===== src/rtl/writeback_regfile_pkg.sv =====
// Shared sizing defaults and constants for the writeback register file slice.
// Latency: n/a (compile-time constants only).
// Backpressure: n/a.
package writeback_regfile_pkg;

    localparam int DEF_DATA_W  = 16;
    localparam int DEF_REG_CNT = 8;
    localparam int DEF_ADDR_W  = 3;
    localparam int WB_CNT_W    = 16;

    // Architectural zero register: reads 0, never written, never busy.
    localparam int R0_IDX = 0;

endpackage


===== src/rtl/writeback_regfile_if.sv =====
// ID/EX side bundle into the writeback register file: issue, source reads, writeback, status.
// Latency: combinational reads/stall; state-derived outputs move one edge after the cause.
// Backpressure: stall tells ID to hold its issue_* fields; writebacks are never refused.
interface writeback_regfile_if
    import writeback_regfile_pkg::*;
#(
    parameter int DATA_W = DEF_DATA_W,
    parameter int ADDR_W = DEF_ADDR_W
);

    logic                issue_valid;
    logic [ADDR_W-1:0]   issue_rd;
    logic                issue_wr;
    logic [ADDR_W-1:0]   rs1_addr;
    logic [ADDR_W-1:0]   rs2_addr;
    logic [DATA_W-1:0]   rs1_data;
    logic [DATA_W-1:0]   rs2_data;
    logic                stall;
    logic                wb_valid;
    logic [ADDR_W-1:0]   wb_rd;
    logic [DATA_W-1:0]   wb_data;
    logic [WB_CNT_W-1:0] wb_count;
    logic                err;

    // Pipeline side: ID drives issue/reads, EX drives writeback.
    modport master (
        output issue_valid, issue_rd, issue_wr, rs1_addr, rs2_addr,
        output wb_valid, wb_rd, wb_data,
        input  rs1_data, rs2_data, stall, wb_count, err
    );

    // Register file side.
    modport slave (
        input  issue_valid, issue_rd, issue_wr, rs1_addr, rs2_addr,
        input  wb_valid, wb_rd, wb_data,
        output rs1_data, rs2_data, stall, wb_count, err
    );

endinterface


===== src/rtl/writeback_regfile_scoreboard.sv =====
// Busy scoreboard: tracks in-flight destinations, flags RAW/WAW hazards and writebacks to idle registers.
// Latency: haz is combinational; busy/err update on the next rising edge.
// Backpressure: haz feeds ID stall; an issue is only recorded when it is not hazarded. WB_BYPASS_EN waives matched hazards.
module wb_scoreboard
    import writeback_regfile_pkg::*;
#(
    parameter int REG_CNT = DEF_REG_CNT,
    parameter int ADDR_W  = DEF_ADDR_W
) (
    input  logic              clk,
    input  logic              rst_n,
    input  logic              issue_valid,
    input  logic [ADDR_W-1:0] issue_rd,
    input  logic              issue_wr,
    input  logic [ADDR_W-1:0] rs1_addr,
    input  logic [ADDR_W-1:0] rs2_addr,
    input  logic              wb_valid,
    input  logic [ADDR_W-1:0] wb_rd,
    output logic              haz,
    output logic              err
);

    logic [REG_CNT-1:0] busy_q, busy_d;
    logic               err_q, err_d;
    logic               src1_haz, src2_haz, waw_haz;
    logic               issue_set, wb_clr;

    // Hazard terms; a result arriving this cycle can satisfy a waiting operand when forwarding is built in.
    always_comb begin
        src1_haz = busy_q[rs1_addr];
        src2_haz = busy_q[rs2_addr];
        waw_haz  = issue_wr & busy_q[issue_rd];
`ifdef WB_BYPASS_EN
        if (wb_valid && (wb_rd == rs1_addr)) src1_haz = 1'b0;
        if (wb_valid && (wb_rd == rs2_addr)) src2_haz = 1'b0;
        if (wb_valid && (wb_rd == issue_rd)) waw_haz  = 1'b0;
`endif
        haz = src1_haz | src2_haz | waw_haz;
    end

    // Next busy vector and sticky error; on a same-register collision the issue's set wins over the clear.
    always_comb begin
        issue_set = issue_valid & ~haz & issue_wr & (issue_rd != ADDR_W'(R0_IDX));
        wb_clr    = wb_valid & (wb_rd != ADDR_W'(R0_IDX));
        busy_d    = busy_q;
        err_d     = err_q | (wb_clr & ~busy_q[wb_rd]);
        if (wb_clr)    busy_d[wb_rd]    = 1'b0;
        if (issue_set) busy_d[issue_rd] = 1'b1;
    end

    // Scoreboard state registers.
    always_ff @(posedge clk or negedge rst_n) begin
        if (!rst_n) begin
            busy_q <= '0;
            err_q  <= 1'b0;
        end else begin
            busy_q <= busy_d;
            err_q  <= err_d;
        end
    end

    assign err = err_q;

endmodule


===== src/rtl/writeback_regfile.sv =====
// Writeback end of the pipeline: commits EX results to the register file and serves ID's two source reads.
// Latency: writes visible one cycle after wb_valid (same cycle with WB_BYPASS_EN); reads and stall are combinational.
// Backpressure: stall = issue_valid & hazard holds ID; writebacks always complete. Optional forwarding macro: WB_BYPASS_EN.
module writeback_regfile
    import writeback_regfile_pkg::*;
#(
    parameter int DATA_W  = DEF_DATA_W,
    parameter int REG_CNT = DEF_REG_CNT,
    parameter int ADDR_W  = DEF_ADDR_W
) (
    input  logic                clk,
    input  logic                rst_n,
    writeback_regfile_if.slave  bus
);

    logic [DATA_W-1:0]   regs_q [REG_CNT];
    logic [DATA_W-1:0]   regs_d [REG_CNT];
    logic [WB_CNT_W-1:0] wb_count_q, wb_count_d;
    logic                haz;
    logic                wb_commit;

    // r0 writebacks count but never reach the array.
    assign wb_commit = bus.wb_valid & (bus.wb_rd != ADDR_W'(R0_IDX));

    wb_scoreboard #(
        .REG_CNT (REG_CNT),
        .ADDR_W  (ADDR_W)
    ) u_scoreboard (
        .clk         (clk),
        .rst_n       (rst_n),
        .issue_valid (bus.issue_valid),
        .issue_rd    (bus.issue_rd),
        .issue_wr    (bus.issue_wr),
        .rs1_addr    (bus.rs1_addr),
        .rs2_addr    (bus.rs2_addr),
        .wb_valid    (bus.wb_valid),
        .wb_rd       (bus.wb_rd),
        .haz         (haz),
        .err         (bus.err)
    );

    // Register array write and writeback counter (wraps naturally at its width).
    always_comb begin
        regs_d     = regs_q;
        wb_count_d = wb_count_q;
        if (bus.wb_valid) begin
            wb_count_d = wb_count_q + WB_CNT_W'(1);
        end
        if (wb_commit) begin
            regs_d[bus.wb_rd] = bus.wb_data;
        end
    end

    // Array and counter state; reset clears every register including r0.
    always_ff @(posedge clk or negedge rst_n) begin
        if (!rst_n) begin
            regs_q     <= '{default: '0};
            wb_count_q <= '0;
        end else begin
            regs_q     <= regs_d;
            wb_count_q <= wb_count_d;
        end
    end

    // Source read mux with optional same-cycle forwarding of the incoming result.
    always_comb begin
        bus.rs1_data = regs_q[bus.rs1_addr];
        bus.rs2_data = regs_q[bus.rs2_addr];
`ifdef WB_BYPASS_EN
        if (wb_commit && (bus.wb_rd == bus.rs1_addr)) bus.rs1_data = bus.wb_data;
        if (wb_commit && (bus.wb_rd == bus.rs2_addr)) bus.rs2_data = bus.wb_data;
`endif
        if (bus.rs1_addr == ADDR_W'(R0_IDX)) bus.rs1_data = '0;
        if (bus.rs2_addr == ADDR_W'(R0_IDX)) bus.rs2_data = '0;
    end

    assign bus.stall    = bus.issue_valid & haz;
    assign bus.wb_count = wb_count_q;

endmodule

===== src/flat_wrapper.sv =====
// flat-port wrapper written by rule: the top's interface ports become plain ports
module writeback_regfile_flat import writeback_regfile_pkg::*;
#(
    parameter int DATA_W  = DEF_DATA_W,
    parameter int REG_CNT = DEF_REG_CNT,
    parameter int ADDR_W  = DEF_ADDR_W
)
  (clk, rst_n, bus_issue_valid, bus_issue_rd, bus_issue_wr, bus_rs1_addr, bus_rs2_addr, bus_wb_valid, bus_wb_rd, bus_wb_data, bus_rs1_data, bus_rs2_data, bus_stall, bus_wb_count, bus_err);
  writeback_regfile_if #(.DATA_W(DATA_W), .ADDR_W(ADDR_W)) bus_i ();
  input  logic clk;
  input  logic rst_n;
  input wire logic [$bits(bus_i.issue_valid)-1:0] bus_issue_valid;
  input wire logic [$bits(bus_i.issue_rd)-1:0] bus_issue_rd;
  input wire logic [$bits(bus_i.issue_wr)-1:0] bus_issue_wr;
  input wire logic [$bits(bus_i.rs1_addr)-1:0] bus_rs1_addr;
  input wire logic [$bits(bus_i.rs2_addr)-1:0] bus_rs2_addr;
  input wire logic [$bits(bus_i.wb_valid)-1:0] bus_wb_valid;
  input wire logic [$bits(bus_i.wb_rd)-1:0] bus_wb_rd;
  input wire logic [$bits(bus_i.wb_data)-1:0] bus_wb_data;
  output wire logic [$bits(bus_i.rs1_data)-1:0] bus_rs1_data;
  output wire logic [$bits(bus_i.rs2_data)-1:0] bus_rs2_data;
  output wire logic [$bits(bus_i.stall)-1:0] bus_stall;
  output wire logic [$bits(bus_i.wb_count)-1:0] bus_wb_count;
  output wire logic [$bits(bus_i.err)-1:0] bus_err;
  assign bus_i.issue_valid = bus_issue_valid;
  assign bus_i.issue_rd = bus_issue_rd;
  assign bus_i.issue_wr = bus_issue_wr;
  assign bus_i.rs1_addr = bus_rs1_addr;
  assign bus_i.rs2_addr = bus_rs2_addr;
  assign bus_i.wb_valid = bus_wb_valid;
  assign bus_i.wb_rd = bus_wb_rd;
  assign bus_i.wb_data = bus_wb_data;
  assign bus_rs1_data = bus_i.rs1_data;
  assign bus_rs2_data = bus_i.rs2_data;
  assign bus_stall = bus_i.stall;
  assign bus_wb_count = bus_i.wb_count;
  assign bus_err = bus_i.err;
  writeback_regfile #(.DATA_W(DATA_W), .REG_CNT(REG_CNT), .ADDR_W(ADDR_W)) u_core (.clk(clk), .rst_n(rst_n), .bus(bus_i));
endmodule

===== config.mk =====
export PLATFORM = asap7
export DESIGN_NAME = writeback_regfile_flat
export DESIGN_NICKNAME = d
export VERILOG_FILES = /design/src/rtl/writeback_regfile_pkg.sv /design/src/rtl/writeback_regfile_if.sv /design/src/rtl/writeback_regfile_scoreboard.sv /design/src/rtl/writeback_regfile.sv /design/src/flat_wrapper.sv
export SDC_FILE = /design/constraint.sdc
export NUM_CORES = 1
export LEC_CHECK = 0
export BUFFER_PORTS_ARGS = -buffer_cell BUFx3_ASAP7_75t_R
export CAP_MARGIN = 20
export CORE_UTILIZATION = 40
export CORNER = BC
export CTS_CLUSTER_SIZE = 25
export DETAILED_ROUTE_END_ITERATION = 8
export GPL_ROUTABILITY_DRIVEN = 0
export GPL_TIMING_DRIVEN = 1
export PLACE_DENSITY_LB_ADDON = 0.12
export SETUP_SLACK_MARGIN = 5.0
export SYNTH_ARGS = -nofsm -noshare
export SYNTH_HDL_FRONTEND = slang
export SYNTH_SLANG_ARGS = --single-unit
export TNS_END_PERCENT = 10

===== constraint.sdc =====
# times in ps, capacitances in fF
create_clock -name clk -period 180 [get_ports clk]
set_input_delay 9 -clock clk [delete_from_list [all_inputs] [get_ports clk]]
set_output_delay 9 -clock clk [all_outputs]
set_load 1 [all_outputs]

# Word-level counts from Yosys, hierarchy flattened
# Cells that the tools add are included.
totals:
  ff_bits: 153
  latch_bits: 0
  mem_bits_rw: 0
  romBits: 0
  inputBits: 33
  out_inout_bits: 50
  memories: 0
op_classes:
  n_addsub: 1
  n_mul: 0
  n_div: 0
  n_lt_le_gt_ge: 10
  eq_ne: 0
  n_shift: 0
  mux: 25
  bitwise_logic: 18
  n_reduce_logical: 7
op_table:
  columns: ["cell", "count"]
  rows:
  - ["128-bit bitwise mux", 1]
  - ["16-bit two-way mux", 7]
  - ["16-bit binary-select mux with 3-bit select", 2]
  - ["16-bit demux with 3-bit select", 1]
  - ["16-bit by 1-bit adder with 16-bit output (second input constant)", 1]
  - ["3-bit by 4-bit < comparator with 1-bit output (second input constant)", 4]
  - ["8-bit two-way mux", 2]
  - ["1-bit binary-select mux with 3-bit select", 4]
  - ["4-bit >= comparator (second input constant)", 3]
  - ["3-bit NOT with 4-bit output", 3]
  - ["8-bit bitwise AND", 1]
  - ["8-bit NOT", 1]
  - ["8-bit bitwise OR", 1]
  - ["1-bit bitwise AND", 7]
  - ["1-bit demux with 3-bit select", 2]
  - ["3-bit by 1-bit >= comparator with 1-bit output (second input constant)", 2]
  - ["3-bit logical NOT", 2]
  - ["1-bit two-way mux", 6]
  - ["3-bit nonzero test", 2]
  - ["4-bit by 1-bit < comparator with 1-bit output (second input constant)", 1]
  - ["1-bit logical AND", 3]
  - ["1-bit bitwise OR", 3]
  - ["1-bit NOT", 2]

# Logic depth before layout (Yosys ltp)
# Gate-level depths: netlist of run 1.
logic_depth:
  word_depth: 9
  mapped_depth: 8
  depth_no_buf: 5

# Modules after synthesis
# A second synthesis of run 1 with hierarchy kept.
hier_totals:
  hier_cells: 953
  hier_area_um2: 124.134
by_module_without_submodules:
  columns: ["mod", "n_inst", "cells_per_inst", "area_per_inst_um2"]
  rows:
  - ["writeback_regfile", 1, 851, 112.689]
  - ["wb_scoreboard", 1, 102, 11.445]

# Worst setup path after synthesis of run 1
# Ideal clock, no wire load.
synth_path:
  path_kind: "register to register"
  from: "reg u_core.wb_count_q[3], in the netlist u_core.bus.wb_count[3]"
  to: "reg u_core.wb_count_q[15], in the netlist u_core.bus.wb_count[15]"
  arrival_ps: 186.9
  required_time_ps: 164.8
  slack_ps: -22.1
  stages_incl_launch_ff: 6
  path_buffers: 0
  synth_period_minus_slack_ps: 202.1
  cell_sequence: "DFFASRHQNx1 OR4x1 OR4x2 OR4x2 OR3x2 XNOR2x1"
synth_via:
  elab_chain_len: 1
synth_rtl:
  columns: ["element", "line_no", "text"]
  rows:
  - ["from (decl)", "writeback_regfile.sv:18", "logic [WB_CNT_W-1:0] wb_count_q, wb_count_d;"]
  - ["from (signal assigned)", "writeback_regfile.sv:61", "wb_count_q <= wb_count_d;"]
  - ["16-bit by 1-bit adder with 16-bit output", "writeback_regfile.sv:47", "wb_count_d = wb_count_q + WB_CNT_W'(1);"]
# No other way between the ends.
# A chain may end at the register's enable or synchronous reset.

# Worst setup path after layout of run 1
layout_path:
  from: "reg u_core.u_scoreboard.busy_q[3]"
  to: "out bus_stall"
layout_via:
  elab_chain_len: 5
  elab_cells_between_ends: 10
layout_rtl:
  columns: ["element", "line_no", "text"]
  rows:
  - ["from (decl)", "writeback_regfile_scoreboard.sv:23", "logic [REG_CNT-1:0] busy_q, busy_d;"]
  - ["from (signal assigned)", "writeback_regfile_scoreboard.sv:57", "busy_q <= busy_d;"]
  - ["1-bit binary-select mux with 3-bit select, on equally long branches", "writeback_regfile_scoreboard.sv:30, writeback_regfile_scoreboard.sv:31, writeback_regfile_scoreboard.sv:32", null]
  - ["1-bit two-way mux, on equally long branches", "writeback_regfile_scoreboard.sv:30, writeback_regfile_scoreboard.sv:31, writeback_regfile_scoreboard.sv:32", null]
  - ["1-bit bitwise OR or 1-bit bitwise AND (tied branches)", "writeback_regfile_scoreboard.sv:38, writeback_regfile_scoreboard.sv:32", null]
  - ["1-bit bitwise OR *", "writeback_regfile_scoreboard.sv:38", "haz = src1_haz | src2_haz | waw_haz;"]
  - ["1-bit bitwise AND *", "writeback_regfile.sv:77", "assign bus.stall = bus.issue_valid & haz;"]
  - ["to (decl)", "flat_wrapper.sv:22", "output wire logic [$bits(bus_i.stall)-1:0] bus_stall;"]
# Every way passes the cells marked *; elsewhere a longest branch is shown, timed or not. The select of a mux whose other input is x is not followed.

==> metrics.md, run 1 <==
| Metric | Value |
|---|---|
| Status | `complete, but fails checks` |
| Failing checks | `negative setup slack` |
| Root buffer cell | `BUFx4` |
| TNS Setup | `-831 ps` |
| Drt pass-1 iters | `4` |
| DR vias/cell | `6.85` |
| Detailed Route WL | `3010 um` |
| Ant diodes | `0` |
| Synth Flop Type | `DFFASRHQNx1` |
| Final Skew | `3.27 ps` |
| I/O Buffers | `82` |
| Register bit total from synthesis | `136` |
| Placed cells | `1258` |
| Synth warnings | `1` |
| Netlist cell types | `29` |
| All-layer global routing usage | `9.74%` |
| Die Span X | `19.4 um` |
| DP Worst Slack | `-11.1 ps` |
| Critical path arrival | `219 ps` |
| Seq/Total Area, Yosys | `42.6%` |
| CTS max path bufs | `2` |
| Max Clk Rate | `4.39 GHz` |
| Final HPWL DP | `1960 um` |
| Setup violators final | `40` |
| Synth-to-Final Area Change | `25.9%` |
| DR WL/cell | `2.15 um` |
| Worst Hold Class | `in -> reg` |
| RSZ-0062 raised after global routing | `yes` |
| Slew Limit Fails | `0` |
| Final Hold Vio Count | `0` |
| Worst-path clk slew | `13 ps` |
| Die Y | `19.4 um` |
| Area fraction of the dominant cell type after synthesis | `42.6%` |
| Top area cells in the synthesized netlist | `DFFASRHQNx1 43%, AO21x1 11%, NOR2x1 8.0%` |
| DR iter-0 viols | `241` |
| Largest area contributor in the netlist | `DFFASRHQNx1` |
| Crit path required time | `171 ps` |
| Pwr Density | `28100 nW/um^2` |
| Final setup margin | `-47.9 ps` |
| TritonCTS Buffers | `17` |
| Worst-Skew Late Latency | `63 ps` |
| Fin area | `153 um^2` |
| Max_slew headroom | `71.4%` |
| Htree depth | `4` |
| DRT antenna net count | `0` |
| Core area | `300 um^2` |
| CP startpoint kind | `register` |
| Top-count cell post-synth | `AO21x1` |
| Area after DPL | `139 um^2` |
| Initial core utilization | `40.4%` |
| Cell Area, Synth | `121 um^2` |
| Final min period | `228 ps` |
| Crit Path Class | `reg -> out` |
| CTS tree | `done` |
| Worst VDD drop | `8080 uV` |
| DRC | `0` |
| Io pins | `83` |
| Largest net degree at the start of global routing | `42` |
| Routed vias | `9586` |
| Row cnt | `64` |
| Worst-Margin Slew | `91.4 ps` |
| Cells after synthesis | `926` |
| Final Cycle Share | `127%` |
| Final instance count without filler cells | `1399` |
| Syn avg cell area | `0.131 um^2` |
| Critical Path End Type | `output port` |
| Vias in the first global route | `8725` |
| Remaining Overflow, GRT | `0` |
| Async S/R FF share, synth | `100%` |
| Top cells by count, synth | `153 x AO21x1, 136 x DFFASRHQNx1, 111 x NOR2x1` |
| Fraction of layout instances using a drive strength above 1 | `35.6%` |
| Crit path max fanout | `3` |
| Nets | `1291` |
| First-pass GRT wire length | `4680 um` |
| Max cap viols | `0` |
| Leakage | `0.0801 uW` |
| CTS sink count | `136` |
| Die Area | `376 um^2` |
| Fillers | `1675` |
==> routing by layer <==
metal	vias to the layer above	wire length, um	track usage, %
M7	-	0	0
M6	0	0	0
M5	0	58	1.88
M4	67	209	1.90
M3	471	1510	20.4
M2	5398	1230	23.1
M1	3650	-	-
==> through the flow <==
stage | power (uW) | hold slack, ps | util [%]
after CTS | 4290 | 0.141 | 50.7
after global routing | 4430 | 0.359 | 50.9
final | 4290 | 1.79 | 50.9
after detailed placement | 2950 | 22.2 | 46.4
after floorplan | 2570 | -7.90 | -
after global placement | 2950 | 22.6 | 46.4
==> logic make-up (layout without fill, tap and decap cells) <==
group	Yosys count	after routing	share of synthesized area, %
compound gates	299	299	25.2
xor+xnor	12	12	1.61
buf+inv	162	372	7.52
flops	136	136	42.6
other cells	1	136	0.0361
simple gates	316	316	23.1
==> cells in the final DEF, fill, tap and decap left out, types with 9 or more instances in the layout <==
cell type	instances
BUFx10	16
NOR2x1	111
OR2x2	11
BUFx3	129
XNOR2x2	10
AND3x1	13
AO21x1	153
AO221x1	13
OA211x2	70
OAI21x1	18
BUFx6f	20
OA21x2	33
DFFASRHQNx1	136
INVx1	93
BUFx2	98
AND2x2	41
AND4x1	9
TIEHIx1	136
OR3x1	34
NAND2x1	87
==> repair_timing <==
action	in CTS	in global routing
hold buffers	97	1
resized for setup	1	0
endpoints found under the hold margin	233	1
pin swaps	24	11
setup buffers	5	6
setup endpoints to repair	41	48
==> final cells by class <==
class	count	area (um^2)	area share [%]
clock inverter	10	0.933	0.612
inverter	93	4.07	2.67
timing repair buffer	247	21.3	14.0
sequential	136	51.6	33.8
tie	136	5.95	3.90
tap	128	3.73	2.45
clock buffer	22	4.48	2.93
multi-input combinational	627	60.5	39.6
==> where the power goes <==
group,switching (uW),internal [uW],total [uW]
Sequential,248,1320,1570
Clock,518,734,1250
Combinational,609,858,1470
==> sequential cells by signal (all words and copies together), names as in the netlist <==
name / flops
u_core.u_scoreboard.err: 1
u_core.regs_q: 112
u_core.u_scoreboard.busy_q: 7
u_core.bus.wb_count: 16
==> worst max-delay path, stage by stage (launching register included) <==
cell and delay (ps):
DFFASRHQNx1 45, BUFx3 19, AND2x4 13, AO21x1 15
OA211x2 24, AO21x1 17, AOI21x1 9, BUFx3 13
==> path summary, 6_finish.rpt <==
check,start,to,slack (ps),cells after the start
setup / recovery,u_core.u_scoreboard.busy_q[3]$_DFF_PN0_,bus_stall,-48,7
hold / removal,bus_wb_data[9],u_core.regs_q[89]$_DFFE_PN0P_,2,5
setup reg to reg,u_core.bus.wb_count[5]$_DFFE_PN0P_,u_core.bus.wb_count[11]$_DFFE_PN0P_,-12,5
hold reg to reg,u_core.bus.wb_count[15]$_DFFE_PN0P_,u_core.bus.wb_count[15]$_DFFE_PN0P_,43,2
max in group asynchronous,rst_n,u_core.u_scoreboard.busy_q[2]$_DFF_PN0_,124,6
min in group asynchronous,rst_n,u_core.regs_q[85]$_DFFE_PN0P_,13,6
No activity file was read; power rests on OpenSTA's default activity.
==> inputs of run 2 (changes only) <==
--- a/config.mk
+++ b/config.mk
@@ -7,13 +7,14 @@
 export LEC_CHECK = 0
 export BUFFER_PORTS_ARGS = -buffer_cell BUFx3_ASAP7_75t_R
 export CAP_MARGIN = 20
-export CORE_UTILIZATION = 40
+export CORE_UTILIZATION = 35
 export CORNER = BC
 export CTS_CLUSTER_SIZE = 25
 export DETAILED_ROUTE_END_ITERATION = 8
 export GPL_ROUTABILITY_DRIVEN = 0
 export GPL_TIMING_DRIVEN = 1
 export PLACE_DENSITY_LB_ADDON = 0.12
+export REMOVE_ABC_BUFFERS = 1
 export SETUP_SLACK_MARGIN = 5.0
 export SYNTH_ARGS = -nofsm -noshare
 export SYNTH_HDL_FRONTEND = slang
==> run 2 against run 1 <==
- the flow still finishes with violations (negative setup slack)
- non-clock buffer count increased by 9
- core utilization is 6.2 points lower
- hold slack improved by 2.0 ps
- final cell count grew 1.1%
- setup slack lost 0.61 ps
- sequential share of layout area is essentially flat
- power shrank 2.4%
- clock skew is 0.22 ps lower
- critical path depth fell by 1
- wire length up 8.4%
- flip-flop and latch count stayed put
- sequential power about the same
==> metrics.md, run 2 (same netlist as run 1, synthesis figures left out) <==
| Metric | Value |
|---|---|
| Most common cell after layout, fill and taps aside | `AO21x1` |
| Core area | `341 um^2 (+14%)` |
| Io pins | `83 (unchanged)` |
| CP startpoint kind | `register` |
| TritonCTS Buffers | `17 (unchanged)` |
| Root buffer cell | `BUFx4` |
| Slew Limit Fails | `0 (unchanged)` |
| Detailed Route WL | `3260 um (+8.4%)` |
| CTS max path bufs | `2 (unchanged)` |
| Worst-Skew Late Latency | `63 ps (about the same)` |
| DR WL/cell | `2.31 um (+7.2%)` |
| Failing checks | `negative setup slack` |
| Drt pass-1 iters | `4 (unchanged)` |
| Leakage | `0.0795 uW (-0.79%)` |
| Max Clk Rate | `4.38 GHz (-0.27%)` |
| Status | `complete, but fails checks` |
| First-pass GRT wire length | `4900 um (+4.5%)` |
| Final min period | `228 ps (+0.613 ps)` |
| Worst VDD drop | `7410 uV (-8.3%)` |
| Crit path required time | `171 ps (about the same)` |
| R2r endpoint | `u_core.bus.wb_count[11]$_DFFE_PN0P_` |
| Worst Hold Launch | `bus_wb_rd[0]` |
| Setup violators final | `41 (+2.5%)` |
| DR vias/cell | `6.89 (+0.60%)` |
| Max_slew headroom | `72.9% (+1.4 points)` |
| Critical path arrival | `219 ps (about the same)` |
| I/O Buffers | `82 (unchanged)` |
| CTS sink count | `136 (unchanged)` |
| Cells on worst reg2reg path | `5 (unchanged)` |
| Top delay family on crit path | `compound AO/OA/AOI/OAI gates` |
| Final Skew | `3.05 ps (-0.219 ps)` |
| Final setup margin | `-48.5 ps (-0.613 ps)` |
| Die Y | `20.6 um (+6.2%)` |
| Critical Path End Type | `output port` |
| Synth-to-Final Area Change | `26.0% (about the same)` |
| Die Span X | `20.6 um (+6.2%)` |
| Initial core utilization | `35.5% (-4.9 points)` |
| Final HPWL DP | `2090 um (+6.6%)` |
| Ant diodes | `0 (unchanged)` |
| Worst Hold Class | `in -> reg` |
| Flop2flop setup slack | `-11 ps (+2 ps)` |
| Max cap viols | `0 (unchanged)` |
| Crit path max fanout | `5 (+2)` |
| DP Worst Slack | `-11.0 ps (+0.0929 ps)` |
| Critical Path Start | `u_core.u_scoreboard.busy_q[7]$_DFF_PN0_` |
| RSZ-0062 raised after global routing | `yes` |
| Worst-Margin Slew | `86.8 ps (-4.58 ps)` |
| Htree depth | `4 (unchanged)` |
| Routed vias | `9754 (+1.8%)` |
| Nets | `1300 (+0.70%)` |
| Worst-path cell chain | `AND2x2 > AO211x2 > OA211x2 > AO21x1 > AOI21x1 > BUFx3` |
| Pwr Density | `27400 nW/um^2 (-2.4%)` |
| Worst r2r src | `u_core.bus.wb_count[2]$_DFFE_PN0P_` |
| DRT antenna net count | `0 (unchanged)` |
| Hold path cells | `5 (unchanged)` |
| Hold path endpoint | `u_core.u_scoreboard.err$_DFF_PN0_` |
| Worst-path clk slew | `12 ps (about the same)` |
| All-layer global routing usage | `9.30% (-0.45 points)` |
| Fraction of layout instances using a drive strength above 1 | `36.0% (+0.40 points)` |
| Vias in the first global route | `8571 (-1.8%)` |
| Crit Path Class | `reg -> out` |
| DR iter-0 viols | `306 (+27%)` |
| CTS tree | `done` |
| TNS Setup | `-809 ps (+21.7 ps)` |
| CP bufs+invs | `1 (-1)` |
| Remaining Overflow, GRT | `0 (unchanged)` |
| CP max stage cell | `DFFASRHQNx1` |
| DRC | `0 (unchanged)` |
| Crit path largest cell delay | `52 ps (+7 ps)` |
| Row cnt | `68 (+6.3%)` |
| Max reg flops | `112 (unchanged)` |
| Die Area | `424 um^2 (+13%)` |
| Most flops, register | `u_core.regs_q` |
| Final Hold Vio Count | `0 (unchanged)` |
| Final Cycle Share | `127% (+0.34 points)` |
| Most frequent cells in the layout | `153 x AO21x1, 137 x BUFx3, 136 x DFFASRHQNx1, 136 x TIEHIx1, 111 x NOR2x1` |
| Largest net degree at the start of global routing | `39 (-7.1%)` |
-- run 2: report_power, final --
part | leakage (uW) | internal [uW] | switching [uW] | total [uW]
clock network | 0.00445 | 662 | 489 | 1150
logic | 0.0593 | 853 | 610 | 1460
registers | 0.0157 | 1320 | 250 | 1570
total | 0.0795 | 2830 | 1350 | 4180
-- run 2: metal layers --
metal / track usage (%) / routed length, um / up-vias
M4: 2.41 / 261 / 65
M7: 0 / 0 / -
M2: 22.1 / 1320 / 5495
M1: - / - / 3667
M6: 0 / 0 / 0
M5: 1.84 / 63 / 0
M3: 18.9 / 1620 / 527
-- run 2: worst max-delay path by stage --
stage,endpoint,slack (ps),depth (start not counted)
finish,bus_stall,-48,6
global route,bus_stall,-57,6
CTS,bus_stall,-53,6
detailed placement,u_core.bus.wb_count[11]$_DFFE_PN0P_,-11,5
global placement,u_core.bus.wb_count[11]$_DFFE_PN0P_,-11,5
floorplan,u_core.u_scoreboard.busy_q[5]$_DFF_PN0_,-34,5
-- run 2: per-stage QoR --
stage | util (%) | total power [uW] | hold slack (ps) | area (um^2) | cells
2_1_floorplan | - | 2520 | -7.90 | 122 | 992
3_3_place_gp | 40.7 | 2940 | 16.5 | 139 | 1266
3_5_place_dp | 40.7 | 2940 | 16.3 | 139 | 1266
4_1_cts | 44.6 | 4190 | 0.00769 | 152 | 1408
5_1_grt | 44.7 | 4330 | 0.183 | 153 | 1415
6_report | 44.7 | 4180 | 3.83 | 153 | 1415
-- run 2: repair_timing --
action                     CTS  global route
hold buffers               103             1
pin swaps                   32            11
hold endpoints to repair   264             1
setup buffers                8             6
gates resized for setup      0             0
setup endpoints to repair   41            48
cloned                       0             0
-- run 2: final cells by class --
class	instances	area (um^2)
Multi-Input combinational cell	627	60.4
Clock inverter	10	0.816
Tie cell	136	5.95
Sequential cell	136	51.6
Fill cell	1848	188
Clock buffer	21	4.08
Tap cell	136	3.97
Inverter	93	4.07
Timing Repair Buffer	256	21.8
-- run 2: worst register-to-register path: stages, from the launching register on --
cell,delay (ps)
DFFASRHQNx1,43
OR4x1,27
OR4x2,35
OR4x2,35
OR3x1,26
XNOR2x1,10
==> inputs of run 3 (changes only) <==
--- a/config.mk
+++ b/config.mk
@@ -7,7 +7,7 @@
 export LEC_CHECK = 0
 export BUFFER_PORTS_ARGS = -buffer_cell BUFx3_ASAP7_75t_R
 export CAP_MARGIN = 20
-export CORE_UTILIZATION = 35
+export CORE_UTILIZATION = 41
 export CORNER = BC
 export CTS_CLUSTER_SIZE = 25
 export DETAILED_ROUTE_END_ITERATION = 8
==> constraint.sdc (replaced) <==
# times in ps, capacitances in fF
create_clock -name clk -period 290 [get_ports clk]
set_input_delay 14.5 -clock clk [delete_from_list [all_inputs] [get_ports clk]]
set_output_delay 14.5 -clock clk [all_outputs]
set_load 1 [all_outputs]
==> run 3 against run 2 <==
- the run now ends clean
- combinational power is 43% lower
- clock skew is 1.0 ps higher
- flip-flop and latch count stayed put
- core utilization is 5.7 points higher
- final cell count is 5.2% lower
- sequential power is 37% lower
- setup slack better by 83 ps
- die area is 13% lower
- critical path depth stayed put
- global-route usage is 0.68 points higher
- non-clock buffer count is 64 lower
- clock power is 35% lower
==> metrics.md, run 3 (same netlist as run 1, synthesis figures left out) <==
| Metric | Value |
|---|---|
| TNS Setup | `0 ps (+809 ps)` |
| Cells on worst reg2reg path | `5 (unchanged)` |
| Power Total | `2570 uW (-39%)` |
| Worst-Margin Slew | `163 ps (+76.3 ps)` |
| Htree depth | `4 (unchanged)` |
| CTS max path bufs | `2 (unchanged)` |
| Crit path max fanout | `8 (+3)` |
| Most common cell after layout, fill and taps aside | `AO21x1` |
| Critical path arrival | `241 ps (+22 ps)` |
| Critical Path End Type | `output port` |
| Largest net degree at the start of global routing | `46 (+18%)` |
| CTS sink count | `136 (unchanged)` |
| CTS tree | `done` |
| Final min period | `256 ps` |
| Worst Hold Class | `in -> reg` |
| Initial core utilization | `41.6% (+6.1 points)` |
| Worst VDD drop | `4970 uV (-33%)` |
| Hold path endpoint | `u_core.regs_q[96]$_DFFE_PN0P_` |
| Worst-Skew Late Latency | `64 ps (about the same)` |
| DR WL/cell | `2.22 um (-3.6%)` |
| Most flops, register | `u_core.regs_q` |
| I/O Buffers | `82 (unchanged)` |
| Status | `completed` |
| Io pins | `83 (unchanged)` |
| Final Skew | `4.10 ps (+1.05 ps)` |
| DR vias/cell | `7.05 (+2.3%)` |
| M4 wire len | `275 um (+5.4%)` |
| RSZ-0062 raised after global routing | `no` |
| Total setup buffers inserted after CTS | `0 (-8)` |
| Pwr Density | `17500 nW/um^2 (-36%)` |
| Die Span X | `19.2 um (-6.9%)` |
| Critical Path Stages | `6 (unchanged)` |
| Final HPWL DP | `1850 um (-12%)` |
| All-layer global routing usage | `9.97% (+0.68 points)` |
| DRT antenna net count | `0 (unchanged)` |
| Slew Limit Fails | `0 (unchanged)` |
| Worst-path clk slew | `11 ps (about the same)` |
| Core area | `291 um^2 (-15%)` |
| Flop2flop setup slack | `78 ps (+89 ps)` |
| Final Hold Vio Count | `0 (unchanged)` |
| Resized cells post-CTS | `0 (unchanged)` |
| Remaining Overflow, GRT | `0 (unchanged)` |
| Worst-path cell chain | `AND2x2 > AO21x1 > OA211x2 > OA33x2 > AOI21x1 > BUFx3` |
| Setup violators final | `0 (-100%)` |
| Max Clk Rate | `3.91 GHz` |
| Top delay family on crit path | `compound AO/OA/AOI/OAI gates` |
| Nets | `1236 (-4.9%)` |
| Root buffer cell | `BUFx4` |
| CP max stage cell | `DFFASRHQNx1` |
| Fraction of layout instances using a drive strength above 1 | `32.6% (-3.3 points)` |
| Hold path cells | `4 (-1)` |
| Max_slew headroom | `49.0% (-24 points)` |
| Ant diodes | `0 (unchanged)` |
| Die Y | `19.2 um (-6.9%)` |
| Crit path required time | `276 ps (+105 ps)` |
| Die Area | `368 um^2 (-13%)` |
| Finished Core Util | `50.4% (+5.7 points)` |
| Routed vias | `9461 (-3.0%)` |
| TritonCTS Buffers | `17 (unchanged)` |
| Crit path largest cell delay | `56 ps (+4 ps)` |
| Worst Hold Launch | `bus_wb_rd[2]` |
| CP bufs+invs | `1 (unchanged)` |
| M3 WL | `1480 um (-8.6%)` |
| Crit Path Class | `reg -> out` |
| DR iter-0 viols | `259 (-15%)` |
| CP startpoint kind | `register` |
| DRC | `0 (unchanged)` |
| Max cap viols | `0 (unchanged)` |
| Most frequent cells in the layout | `153 x AO21x1, 136 x DFFASRHQNx1, 136 x TIEHIx1` |
| Row cnt | `63 (-7.4%)` |
| Final Cycle Share | `88.1%` |
| Leakage | `0.0746 uW (-6.2%)` |
| R2r endpoint | `u_core.bus.wb_count[11]$_DFFE_PN0P_` |
| Drt pass-1 iters | `4 (unchanged)` |
| Hold_ws | `2.64 ps (-1.19 ps)` |
| Synth-to-Final Area Change | `21.2%` |
| Routed M2 length | `1170 um (-11%)` |
| First-pass GRT wire length | `4610 um (-5.8%)` |
| Max reg flops | `112 (unchanged)` |
| Detailed Route WL | `2980 um (-8.6%)` |
| Worst r2r src | `u_core.bus.wb_count[3]$_DFFE_PN0P_` |
| Vias in the first global route | `8510 (-0.71%)` |
run 3: changes by cell type in the layout (fill, tap and decap cells not counted), sizes merged:
cell  delta
INV      -1
BUF     -62
run 3: worst min-delay path, delay by kind of cell:
kind | cells | cell delay (ps)
compound gates | 1 | 12
buf+inv | 2 | 25
simple gates | 1 | 24
run 3: area by class of cell:
class	count	area, um^2
clock buffers	23	4.45
well taps	126	3.67
fillers	1613	144
flip-flops and latches	136	51.6
clock inverters	9	0.744
repair buffers	192	15.9
inverters	93	4.07
tie cells	136	5.95
multi-input cells	627	60.4
run 3: how the worst max path moves through the flow:
stage,startpoint,endpoint,slack [ps]
after floorplan,bus_rs1_addr[1],u_core.u_scoreboard.busy_q[5]$_DFF_PN0_,70
after global placement,bus_rs2_addr[0],bus_stall,59
after detailed placement,bus_rs2_addr[0],bus_stall,59
after CTS,u_core.u_scoreboard.busy_q[3]$_DFF_PN0_,bus_stall,33
after global routing,u_core.u_scoreboard.busy_q[3]$_DFF_PN0_,bus_stall,28
final,u_core.u_scoreboard.busy_q[3]$_DFF_PN0_,bus_stall,34
run 3: layer usage:
layer	global-route usage [%]	vias to the layer above	share of wire [%]
M4	2.20	62	9.2
M1	-	3541	-
M7	0	-	0
M6	0	0	0
M5	2.02	0	2.0
M3	20.5	533	49
M2	23.9	5325	39
run 3: metrics by stage:
step	area (um^2)	setup slack, ps	std cells
6_report	147	34.4	1342
5_1_grt	147	27.7	1342
4_1_cts	147	33.2	1342
3_5_place_dp	135	58.7	1221
3_3_place_gp	135	58.5	1221
2_1_floorplan	122	70.4	992
run 3: timing repair:
action                     CTS  global route
hold buffers                89             0
hold endpoints to repair   163             0
setup endpoints to repair    0             0
run 3: where the power goes:
group	total, uW	switching [uW]	internal, uW	leakage (uW)
Sequential	991	171	820	0.0157
Clock	752	308	444	0.00475
Combinational	831	349	481	0.0541
